[config.mk]
export PLATFORM = ihp-sg13g2
export DESIGN_NAME = button_event_decoder
export DESIGN_NICKNAME = d
export VERILOG_FILES = /design/src/rtl/button_event_decoder.sv
export SDC_FILE = /design/constraint.sdc
export NUM_CORES = 1
export LEC_CHECK = 0
export ABC_AREA = 0
export BUFFER_PORTS_ARGS = -buffer_cell sg13g2_buf_2
export CAP_MARGIN = 20
export CORE_MARGIN = 25
export CORE_UTILIZATION = 62
export CTS_CLUSTER_SIZE = 5
export DETAILED_ROUTE_END_ITERATION = 10
export PLACE_DENSITY_LB_ADDON = 0.3
export SLEW_MARGIN = 25
export SYNTH_ARGS = -nofsm -noshare
export SYNTH_HDL_FRONTEND = slang
export SYNTH_SLANG_ARGS = --single-unit
[constraint.sdc]
create_clock -name clk -period 3 [get_ports clk]
set_input_delay 0.45 -clock clk [delete_from_list [all_inputs] [get_ports clk]]
set_output_delay 0.45 -clock clk [all_outputs]
set_load 0.005 [all_outputs]
[src/rtl/button_event_decoder.sv]
// button_event_decoder
// Turns the debounced button level into one-cycle event pulses: single click,
// double click, long press and, when BTN_AUTO_REPEAT_EN is defined, an
// auto-repeat tick while the button stays held after a long press.
// The input is already clean and in the clk domain, so there is no synchronizer.
//
// state          | meaning
// IDLE           | waiting for a fresh press (a rise on btn)
// PRESSED        | first press in progress, timing toward long press
// WAIT_SECOND    | released, timing the window for a second press
// SECOND_PRESSED | second press in progress; release gives a double click
// LONG_HELD      | long press reported, waiting for release (repeat ticks)
module button_event_decoder #(
  parameter int LONG_PRESS_CYCLES   = 100_000_000,
  parameter int DOUBLE_CLICK_CYCLES = 30_000_000,
  parameter int REPEAT_CYCLES       = 20_000_000
) (
  input  logic clk,
  input  logic reset,
  input  logic btn,
  output logic single_click,
  output logic double_click,
  output logic long_press,
  output logic repeat_tick,
  output logic held
);

  localparam int MAX_LD  = (LONG_PRESS_CYCLES > DOUBLE_CLICK_CYCLES) ?
                           LONG_PRESS_CYCLES : DOUBLE_CLICK_CYCLES;
  localparam int MAX_ALL = (MAX_LD > REPEAT_CYCLES) ? MAX_LD : REPEAT_CYCLES;
  localparam int CW      = $clog2(MAX_ALL) + 1;

  localparam logic [CW-1:0] LONG_TC = CW'(LONG_PRESS_CYCLES - 1);
  localparam logic [CW-1:0] DBL_TC  = CW'(DOUBLE_CLICK_CYCLES - 1);
  localparam logic [CW-1:0] ONE     = CW'(1);
`ifdef BTN_AUTO_REPEAT_EN
  localparam logic [CW-1:0] REP_TC  = CW'(REPEAT_CYCLES - 1);
`endif

  // Reject parameter values that would make a terminal count unreachable.
  if (LONG_PRESS_CYCLES < 2) begin : g_bad_long
    $error("LONG_PRESS_CYCLES must be at least 2");
  end
  if (DOUBLE_CLICK_CYCLES < 2) begin : g_bad_dbl
    $error("DOUBLE_CLICK_CYCLES must be at least 2");
  end
  if (REPEAT_CYCLES < 1) begin : g_bad_rep
    $error("REPEAT_CYCLES must be at least 1");
  end

  typedef enum logic [2:0] {
    IDLE           = 3'd0,
    PRESSED        = 3'd1,
    WAIT_SECOND    = 3'd2,
    SECOND_PRESSED = 3'd3,
    LONG_HELD      = 3'd4
  } state_t;

  state_t        state, state_next;
  logic [CW-1:0] cnt, cnt_next;
  logic          btn_q;
  logic          rise;
  logic          single_next, double_next, long_next, held_next;
`ifdef BTN_AUTO_REPEAT_EN
  logic          repeat_next;
`endif

  // btn_q resets high so a button held through reset never looks like a rise.
  assign rise = btn & ~btn_q;

  // State, shared counter and input history.
  always_ff @(posedge clk or posedge reset) begin
    if (reset) begin
      state <= IDLE;
      cnt   <= '0;
      btn_q <= 1'b1;
    end else begin
      state <= state_next;
      cnt   <= cnt_next;
      btn_q <= btn;
    end
  end

  // Registered event pulses and held level; reset discards anything pending.
  always_ff @(posedge clk or posedge reset) begin
    if (reset) begin
      single_click <= 1'b0;
      double_click <= 1'b0;
      long_press   <= 1'b0;
      held         <= 1'b0;
    end else begin
      single_click <= single_next;
      double_click <= double_next;
      long_press   <= long_next;
      held         <= held_next;
    end
  end

`ifdef BTN_AUTO_REPEAT_EN
  // Auto-repeat pulse register.
  always_ff @(posedge clk or posedge reset) begin
    if (reset) begin
      repeat_tick <= 1'b0;
    end else begin
      repeat_tick <= repeat_next;
    end
  end
`else
  assign repeat_tick = 1'b0;
`endif

  // Next-state, counter and event decode; release wins over a terminal count.
  always_comb begin
    state_next  = state;
    cnt_next    = cnt + ONE;
    single_next = 1'b0;
    double_next = 1'b0;
    long_next   = 1'b0;
`ifdef BTN_AUTO_REPEAT_EN
    repeat_next = 1'b0;
`endif
    case (state)
      IDLE: begin
        cnt_next = '0;
        if (rise) begin
          state_next = PRESSED;
        end
      end
      PRESSED: begin
        if (!btn) begin
          state_next = WAIT_SECOND;
          cnt_next   = '0;
        end else if (cnt == LONG_TC) begin
          state_next = LONG_HELD;
          cnt_next   = '0;
          long_next  = 1'b1;
        end
      end
      WAIT_SECOND: begin
        if (btn) begin
          state_next = SECOND_PRESSED;
          cnt_next   = '0;
        end else if (cnt == DBL_TC) begin
          state_next  = IDLE;
          cnt_next    = '0;
          single_next = 1'b1;
        end
      end
      SECOND_PRESSED: begin
        if (!btn) begin
          state_next  = IDLE;
          cnt_next    = '0;
          double_next = 1'b1;
        end else if (cnt == LONG_TC) begin
          // The pending double click is dropped in favour of the long press.
          state_next = LONG_HELD;
          cnt_next   = '0;
          long_next  = 1'b1;
        end
      end
      LONG_HELD: begin
        if (!btn) begin
          state_next = IDLE;
          cnt_next   = '0;
        end else begin
`ifdef BTN_AUTO_REPEAT_EN
          if (cnt == REP_TC) begin
            cnt_next    = '0;
            repeat_next = 1'b1;
          end
`else
          cnt_next = '0;
`endif
        end
      end
      default: begin
        state_next = IDLE;
        cnt_next   = '0;
      end
    endcase
    held_next = (state_next == PRESSED) || (state_next == SECOND_PRESSED) ||
                (state_next == LONG_HELD);
  end

endmodule

==> flow_summary.toml, run 1 <==
[status]
status = "complete, no violations"

[floorplanning]
initial_utilization = 0.6659
die-area_mm2 = 0.01496
rows = 18
die_x_um = 122.3
coreArea_mm2 = 0.004866
die_y_um = 122.3
num_io_pins = 8
nWellTaps = 0

[cts]
insertion_delay_ns = 0.22
clk_pin_slew_ns = 0.04
clock_sinks = 36
numCtsBuffers = 9
cts_resized = 0
cts-root-buf = "buf_4"
cts_tree = "built"
clockBufferDepth = 2
cts_setup_buffers = 0
cts.htree.levels = 3
ctsHoldBuffers = 0

[final_layout]
nNetsFinal = 206
fin_util = 0.7159
multi_input_area_mm2 = 0.001386
antenna_cells = 0
area.sequential_mm2 = 0.001764
layout-drive-gt1-share = 0.09268
area_delta_synth_final_pct = 7.503
n_fill_cell = 213

[timing]
drv_fanout = 0
fin_setup_tns_ns = 0
hold_viol = 0
setup_viol = 0
min_period_ns = 1.592
slew_viol_final = 0
timing.slew.headroom = 0.8716
fin_skew_ns = 0.006117
worst_slew_pin_slew_ns = 0.3221
fin_ws_ns = 1.408
post-route-period-util = 0.5306
grt_setup_unrepaired = "no"
clock.fmax_ghz = 0.6282

[detailed_routing]
firstDrtPassIters = 4
top_layer_used = "Metal4"
wl_mm = 4.958
antenna_left = 0
metal2Wirelength_mm = 2.761
routed_via_density = 6.766
drc = 0
wl_metal3_mm = 2.045
drt_iter0_drc = 115
vias = 1387
wl_per_cell_um = 24.19
wl_metal4_um = 151

[critical_path]
critPathMaxFanout = 8
critPathMaxStageDelay_ns = 0.34
crit_path_cell_trace = "nand4_1 -> nor4_2 -> buf_1 -> nand4_1 -> xor2_1 -> nor3_1"
path_delay_family = "simple AND/OR/NAND/NOR gates"
critPathArrivalTime_ns = 1.67
critPathLaunchType = "flop"
r2r_cells = 6
critPathBufInv = 1
cp_slowest_cell = "nor4_2"
crit_cells = 6
critPathKind = "reg -> reg"
worst_setup_path_end_kind = "flop"
cp.required_ns = 3.08
worst_path_most_repeated_cell = "nand4_1"

[worst_hold_path]
hp-class = "reg -> reg"
min_path_cells = 1

[global_routing]
grt_use_total = 0.05351
antenna_found_initial = 0
grt_overflow = 0
grt_pass1_wl_mm = 8.604
grt_max_degree = 9
grt_pass1_vias = 1368

[yosys]
ys_warn_count = 1
ys_seq_area_frac = 0.5442
syn_nets = 184
syn_inst = 181
synth_ff_type = "dfrbpq_1"
synthTopCellsByCount = "dfrbpq_1 (36), xor2_1 (22), nor3_1 (20)"
synth_area_mm2 = 0.003241
synth_top_cell_by_area = "dfrbpq_1"
yosysMostFrequentCell = "dfrbpq_1"
synth_cell_types = 25
synth_top_cell_area_share = 0.5442
synth_area_leaders = "dfrbpq_1 (54%), xor2_1 (9.9%), nor3_1 (5.6%)"
postSynthAreaPerCell_um2 = 17.90
synth-seq-cells = 36

[power]
p_per_area_mw_per_mm2 = 267.8
p_leak_nw = 103.7
p_total_mw = 0.9329
peakVddDrop_mv = 2.952

[placement]
dp_slack_ns = 1.444
port_buffers = 6
place.gp.congestion = 0.4590
dp_hpwl_mm = 3.558

[flow_run]
cap_viol_max_count = 0
## power by group
group / switching, mW / internal (mW) / total [mW]
clock: 0.111 / 0.114 / 0.225
combinational: 0.0267 / 0.0117 / 0.0385
sequential: 0.00858 / 0.661 / 0.669
## layer usage
metal	vias to the layer above	GRT usage
Metal1	713	-
Metal2	640	0.1429
Metal3	34	0.07882
Metal4	0	0
Metal5	-	0
## cells by family (layout without fill, tap and decap cells)
| logic type | after synthesis | after routing | share of synthesized area |
|---|---|---|---|
| AO/OA/AOI/OAI | 8 | 8 | 0.02462 |
| XOR/XNOR | 27 | 27 | 0.1209 |
| buffers and inverters | 13 | 37 | 0.02576 |
| flip-flops | 36 | 36 | 0.5442 |
| other | 1 | 1 | 0.002240 |
| AND/OR/NAND/NOR | 96 | 96 | 0.2822 |
## flip-flops by register name (all words and copies together) (netlist names)
name and flops:
btn_q 1, double_click 1, cnt 28, single_click 1, held 1, long_press 1
state 3
## cell usage in the layout, fill, tap and decap left out, drive strengths merged, types with 9 or more instances in the layout
cell and n:
nand3 16, nand2 9, nor4 9, inv 10, dfrbpq 36, nor3 20, buf 27, xor2 22
nand4 12, nor2 20
## layout make-up
| cell class | count | share of cell area |
|---|---|---|
| clock buffer | 9 | 0.03750 |
| clock inverter | 4 | 0.006250 |
| multi-input combinational | 131 | 0.3979 |
| tie | 1 | 0.002083 |
| timing repair buffer | 18 | 0.04062 |
| inverter | 6 | 0.009375 |
| sequential | 36 | 0.5063 |
## stage by stage
step	hold slack (ns)	cell area, um^2	cells
floorplan	0.2938	3241	181
global placement	0.3139	3331	192
detailed placement	0.3224	3331	192
CTS	0.3344	3484	205
global route	0.3616	3484	205
finish	0.3350	3484	205
## worst register-to-register path, delay by kind of cell, from the launching register on
| family | cells | stage delay, ns |
|---|---|---|
| simple gates | 4 | 0.84 |
| buf+inv | 1 | 0.25 |
| flops | 1 | 0.23 |
| xor+xnor | 1 | 0.14 |
## path summary, 6_finish.rpt
check,start,to,slack (ns)
hold reg to reg,cnt[0]$_DFF_PP0_,cnt[0]$_DFF_PP0_,0.33
hold / removal,cnt[0]$_DFF_PP0_,cnt[0]$_DFF_PP0_,0.33
min in group asynchronous,reset,cnt[8]$_DFF_PP0_,0.49
max in group asynchronous,reset,cnt[14]$_DFF_PP0_,1.99
setup / recovery,cnt[2]$_DFF_PP0_,cnt[23]$_DFF_PP0_,1.41
setup reg to reg,cnt[2]$_DFF_PP0_,cnt[23]$_DFF_PP0_,1.41
Note: power is estimated with default switching activity, not from simulation.
==> inputs of run 2 (changes only) <==
--- a/config.mk
+++ b/config.mk
@@ -9,7 +9,7 @@
 export BUFFER_PORTS_ARGS = -buffer_cell sg13g2_buf_2
 export CAP_MARGIN = 20
 export CORE_MARGIN = 25
-export CORE_UTILIZATION = 62
+export CORE_UTILIZATION = 60
 export CTS_CLUSTER_SIZE = 5
 export DETAILED_ROUTE_END_ITERATION = 10
 export PLACE_DENSITY_LB_ADDON = 0.3
==> constraint.sdc (replaced) <==
create_clock -name clk -period 1.63 [get_ports clk]
set_input_delay 0.2445 -clock clk [delete_from_list [all_inputs] [get_ports clk]]
set_output_delay 0.2445 -clock clk [all_outputs]
set_load 0.005 [all_outputs]
==> flow_summary.toml, run 2 (synthesis results as in run 1) <==
[cts]
cts_resized = 0
cts.htree.levels = 3
cts_tree = "built"
clock_sinks = 36
insertion_delay_ns = 0.22
clk_pin_slew_ns = 0.04
cts_setup_buffers = 0
clockBufferDepth = 2
ctsHoldBuffers = 0
cts-root-buf = "buf_4"
numCtsBuffers = 9

[power]
switching_power_mw = 0.2561
p_int_mw = 1.448
clkPwrFrac = 0.235
comb_power_share = 0.042
seq_power_share = 0.723
peakVddDrop_mv = 5.887
p_leak_nw = 125.5
p_per_area_mw_per_mm2 = 485.6
switching_share = 0.1503

[worst_hold_path]
hp-class = "in -> reg"

[floorplanning]
die-area_mm2 = 0.01525
die_x_um = 123.5
coreArea_mm2 = 0.005240
num_io_pins = 8
nWellTaps = 0
die_y_um = 123.5
rows = 19
initial_utilization = 0.6184

[global_routing]
grt_overflow = 0
grt_max_degree = 9
grt_use_total = 0.04717
antenna_found_initial = 0
grt_pass1_vias = 1352
grt_pass1_wl_mm = 8.150

[timing]
timing.slew.headroom = 0.8506
fin_ws_ns = 0.1704
fin_skew_ns = 0.005279
worst_slew_pin_slew_ns = 0.3747
grt_setup_unrepaired = "no"
clock.fmax_ghz = 0.6851
slew_viol_final = 0
hold_viol = 0
post-route-period-util = 0.8955
setup_viol = 0
min_period_ns = 1.460
drv_fanout = 0
fin_setup_tns_ns = 0

[flow_run]
cap_viol_max_count = 0

[critical_path]
critPathArrivalTime_ns = 1.54
rrSetupSlack_ns = 0.17
worst_setup_path_end_kind = "flop"
critPathMaxFanout = 8
cp.required_ns = 1.71
critPathKind = "reg -> reg"
critPathLaunchType = "flop"

[final_layout]
antenna_cells = 0
final_common_cell = "dfrbpq_1"
nNetsFinal = 209
top_regs = "cnt: 28 flops, state: 3 flops"
layout-drive-gt1-share = 0.1010
largest_register_ffs = 28
n_fill_cell = 241
layout_common_cells = "dfrbpq_1 (36), xor2_1 (22), nor3_1 (20)"
largest-register = "cnt"
area_delta_synth_final_pct = 8.287
stdcell_area_mm2 = 0.003509

[detailed_routing]
drt_iter0_drc = 119
routed_via_density = 6.683
vias = 1390
drc = 0
wl_per_cell_um = 23.04
antenna_left = 0
wl_mm = 4.792
firstDrtPassIters = 5

[placement]
place.gp.congestion = 0.4437
dp_slack_ns = 0.1976
placed_cell_area_mm2 = 0.003357
dp_hpwl_mm = 3.641
port_buffers = 6

[status]
status = "complete, no violations"
==> run 2: worst paths after layout <==
kind                       cells after the start                from                 end
setup reg to reg                               6    cnt[0]$_DFF_PP0_   cnt[21]$_DFF_PP0_
min in group asynchronous                      2               reset    cnt[1]$_DFF_PP0_
hold / removal                                 3                 btn      held$_DFF_PP0_
hold reg to reg                                1  state[2]$_DFF_PP0_  state[1]$_DFF_PP0_
max in group asynchronous                      4               reset     btn_q$_DFF_PP1_
setup / recovery                               6    cnt[0]$_DFF_PP0_   cnt[21]$_DFF_PP0_
==> run 2: per-layer routing <==
layer   global-route usage  vias up  wire length (um)
Metal5                   0        -                 0
Metal4                   0        0               160
Metal3             0.06336       37              1905
Metal2              0.1336      635              2725
Metal1                   -      718                 -
==> run 2: power groups by stage <==
stage               sequential [mW]  combinational (mW)  clock, mW
finish                         1.23              0.0717      0.401
global route                   1.23              0.0809      0.448
CTS                            1.23              0.0723      0.411
detailed placement             1.24              0.0716          0
global placement               1.24              0.0682          0
floorplan                      1.24              0.0482          0
==> run 2: cell type report <==
class                      instances  area [um^2]  share of cell area
clock inverter                     4        21.77            0.006205
tie                                1        7.258            0.002068
timing repair buffer              21        166.9             0.04757
multi-input combinational        131         1386              0.3950
inverter                           6        32.66            0.009307
sequential                        36         1764              0.5026
clock buffer                       9        130.6             0.03723
==> run 2: metrics by stage <==
step / utilization / instances / hold slack [ns] / power, mW
2_1_floorplan: - / 181 / 0.2938 / 1.290
3_3_place_gp: 0.6406 / 195 / 0.2991 / 1.311
3_5_place_dp: 0.6406 / 195 / 0.3092 / 1.316
4_1_cts: 0.6697 / 208 / 0.2511 / 1.714
5_1_grt: 0.6697 / 208 / 0.2566 / 1.761
6_report: 0.6697 / 208 / 0.2601 / 1.704
==> run 2: worst max-delay path: stages, from the launching register on <==
cell and delay, ns:
dfrbpq_1 0.24, nand4_1 0.21, nor4_2 0.26, buf_1 0.22, nand4_1 0.17, xor2_1 0.13
nor3_1 0.11
==> inputs of run 3 (changes only) <==
--- a/config.mk
+++ b/config.mk
@@ -13,6 +13,7 @@
 export CTS_CLUSTER_SIZE = 5
 export DETAILED_ROUTE_END_ITERATION = 10
 export PLACE_DENSITY_LB_ADDON = 0.3
+export REMOVE_ABC_BUFFERS = 1
 export SLEW_MARGIN = 25
 export SYNTH_ARGS = -nofsm -noshare
 export SYNTH_HDL_FRONTEND = slang
==> flow_summary.toml, run 3 (synthesis results as in run 1) <==
[critical_path]
r2r_cells = 6
r2r_end = "cnt[24]$_DFF_PP0_"
critPathArrivalTime_ns = 1.56
r2r_start = "cnt[0]$_DFF_PP0_"
cp.required_ns = 1.70
critPathMaxFanout = 6
critPathLaunchType = "flop"
rrSetupSlack_ns = 0.14
worst_setup_path_end_kind = "flop"
critPathKind = "reg -> reg"

[placement]
port_buffers = 6
dp_hpwl_mm = 3.784
place.gp.congestion = 0.4624
dp_slack_ns = 0.1784

[final_layout]
top_regs = "cnt: 28 flops, state: 3 flops"
area_delta_synth_final_pct = 8.287
n_fill_cell = 256
final_common_cell = "dfrbpq_1"
largest-register = "cnt"
layout_common_cells = "dfrbpq_1 (36), xor2_1 (22), nor3_1 (20)"
layout-drive-gt1-share = 0.1010
antenna_cells = 0
largest_register_ffs = 28
nNetsFinal = 209

[power]
p_per_area_mw_per_mm2 = 490.2
peakVddDrop_mv = 3.581
p_leak_nw = 123.1

[floorplanning]
rows = 19
nWellTaps = 0
num_io_pins = 8
die-area_mm2 = 0.01525
coreArea_mm2 = 0.005240
die_y_um = 123.5
initial_utilization = 0.6184
die_x_um = 123.5

[cts]
cts.htree.levels = 3
cts_tree = "built"
clock_sinks = 36
clockBufferDepth = 2
numCtsBuffers = 9
cts-root-buf = "buf_4"
cts_resized = 0
ctsHoldBuffers = 0
clk_pin_slew_ns = 0.04
cts_setup_buffers = 0
insertion_delay_ns = 0.22

[flow_run]
cap_viol_max_count = 0

[worst_hold_path]
hold_end = "held$_DFF_PP0_"
hp-start = "btn"
hp-class = "in -> reg"
min_path_cells = 3

[timing]
setup_viol = 0
worst_slew_pin_slew_ns = 0.4120
min_period_ns = 1.492
fin_skew_ns = 0.007572
grt_setup_unrepaired = "no"
fin_setup_tns_ns = 0
slew_viol_final = 0
timing.slew.headroom = 0.8357
clock.fmax_ghz = 0.6701
fin_ws_ns = 0.1376
post-route-period-util = 0.9156
drv_fanout = 0
hold_viol = 0

[detailed_routing]
wl_metal3_mm = 2.001
vias = 1435
drc = 0
firstDrtPassIters = 4
wl_per_cell_um = 24.79
wl_mm = 5.156
top_layer_used = "Metal5"
routed_via_density = 6.899
metal2Wirelength_mm = 2.922
drt_iter0_drc = 99
antenna_left = 0
wl_metal4_um = 215

[global_routing]
grt_pass1_wl_mm = 8.452
grt_max_degree = 9
grt_pass1_vias = 1378
grt_overflow = 0
grt_use_total = 0.04847
antenna_found_initial = 0

[status]
status = "complete, no violations"
[run 3: cell counts in the layout (fill, tap and decap cells not counted)]
No cell type changed its count.
[run 3: where the power goes]
| part | total, mW | internal (mW) | switching (mW) |
|---|---|---|---|
| Sequential | 1.23 | 1.22 | 0.0155 |
| Clock | 0.415 | 0.209 | 0.205 |
| Combinational | 0.0740 | 0.0226 | 0.0514 |
| Total | 1.72 | 1.45 | 0.272 |
[run 3: how the worst max path moves through the flow]
| stage | from | depth (start not counted) | slack [ns] | end |
|---|---|---|---|---|
| 4_1_cts | cnt[0]$_DFF_PP0_ | 6 | 0.12 | cnt[24]$_DFF_PP0_ |
| 6_report | cnt[0]$_DFF_PP0_ | 6 | 0.14 | cnt[24]$_DFF_PP0_ |
| 3_3_place_gp | cnt[0]$_DFF_PP0_ | 6 | 0.28 | cnt[24]$_DFF_PP0_ |
| 5_1_grt | cnt[0]$_DFF_PP0_ | 6 | 0.00009 | cnt[24]$_DFF_PP0_ |
| 2_1_floorplan | cnt[1]$_DFF_PP0_ | 5 | 0.30 | cnt[21]$_DFF_PP0_ |
| 3_5_place_dp | cnt[0]$_DFF_PP0_ | 6 | 0.18 | cnt[24]$_DFF_PP0_ |
[run 3: area by class of cell]
cell class	instances	area (um^2)	share of cell area
clock buffers	9	130.6	0.03723
clock inverters	4	21.77	0.006205
inverters	6	32.66	0.009307
multi-input cells	131	1386	0.3950
flip-flops and latches	36	1764	0.5026
tie cells	1	7.258	0.002068
repair buffers	21	166.9	0.04757
[run 3: worst max-delay path: stages, from the launching register on]
cell and delay, ns:
dfrbpq_1 0.24, nand4_1 0.22, nor4_2 0.26, buf_1 0.20
nand4_1 0.15, xor2_1 0.13, nor3_1 0.13
[run 3: per-stage QoR]
stage / utilization / std cells / hold WS, ns / instance area (um^2) / power, mW
floorplan: - / 174 / 0.2938 / 3190 / 1.289
global placement: 0.6406 / 195 / 0.3049 / 3357 / 1.312
detailed placement: 0.6406 / 195 / 0.3250 / 3357 / 1.319
CTS: 0.6697 / 208 / 0.2302 / 3509 / 1.729
global route: 0.6697 / 208 / 0.2216 / 3509 / 1.777
finish: 0.6697 / 208 / 0.2360 / 3509 / 1.720
[run 3: per-layer routing]
| layer | GRT usage | up-vias |
|---|---|---|
| Metal1 | - | 721 |
| Metal2 | 0.1330 | 669 |
| Metal3 | 0.06818 | 43 |
| Metal4 | 0.0002976 | 2 |
| Metal5 | 0 | - |
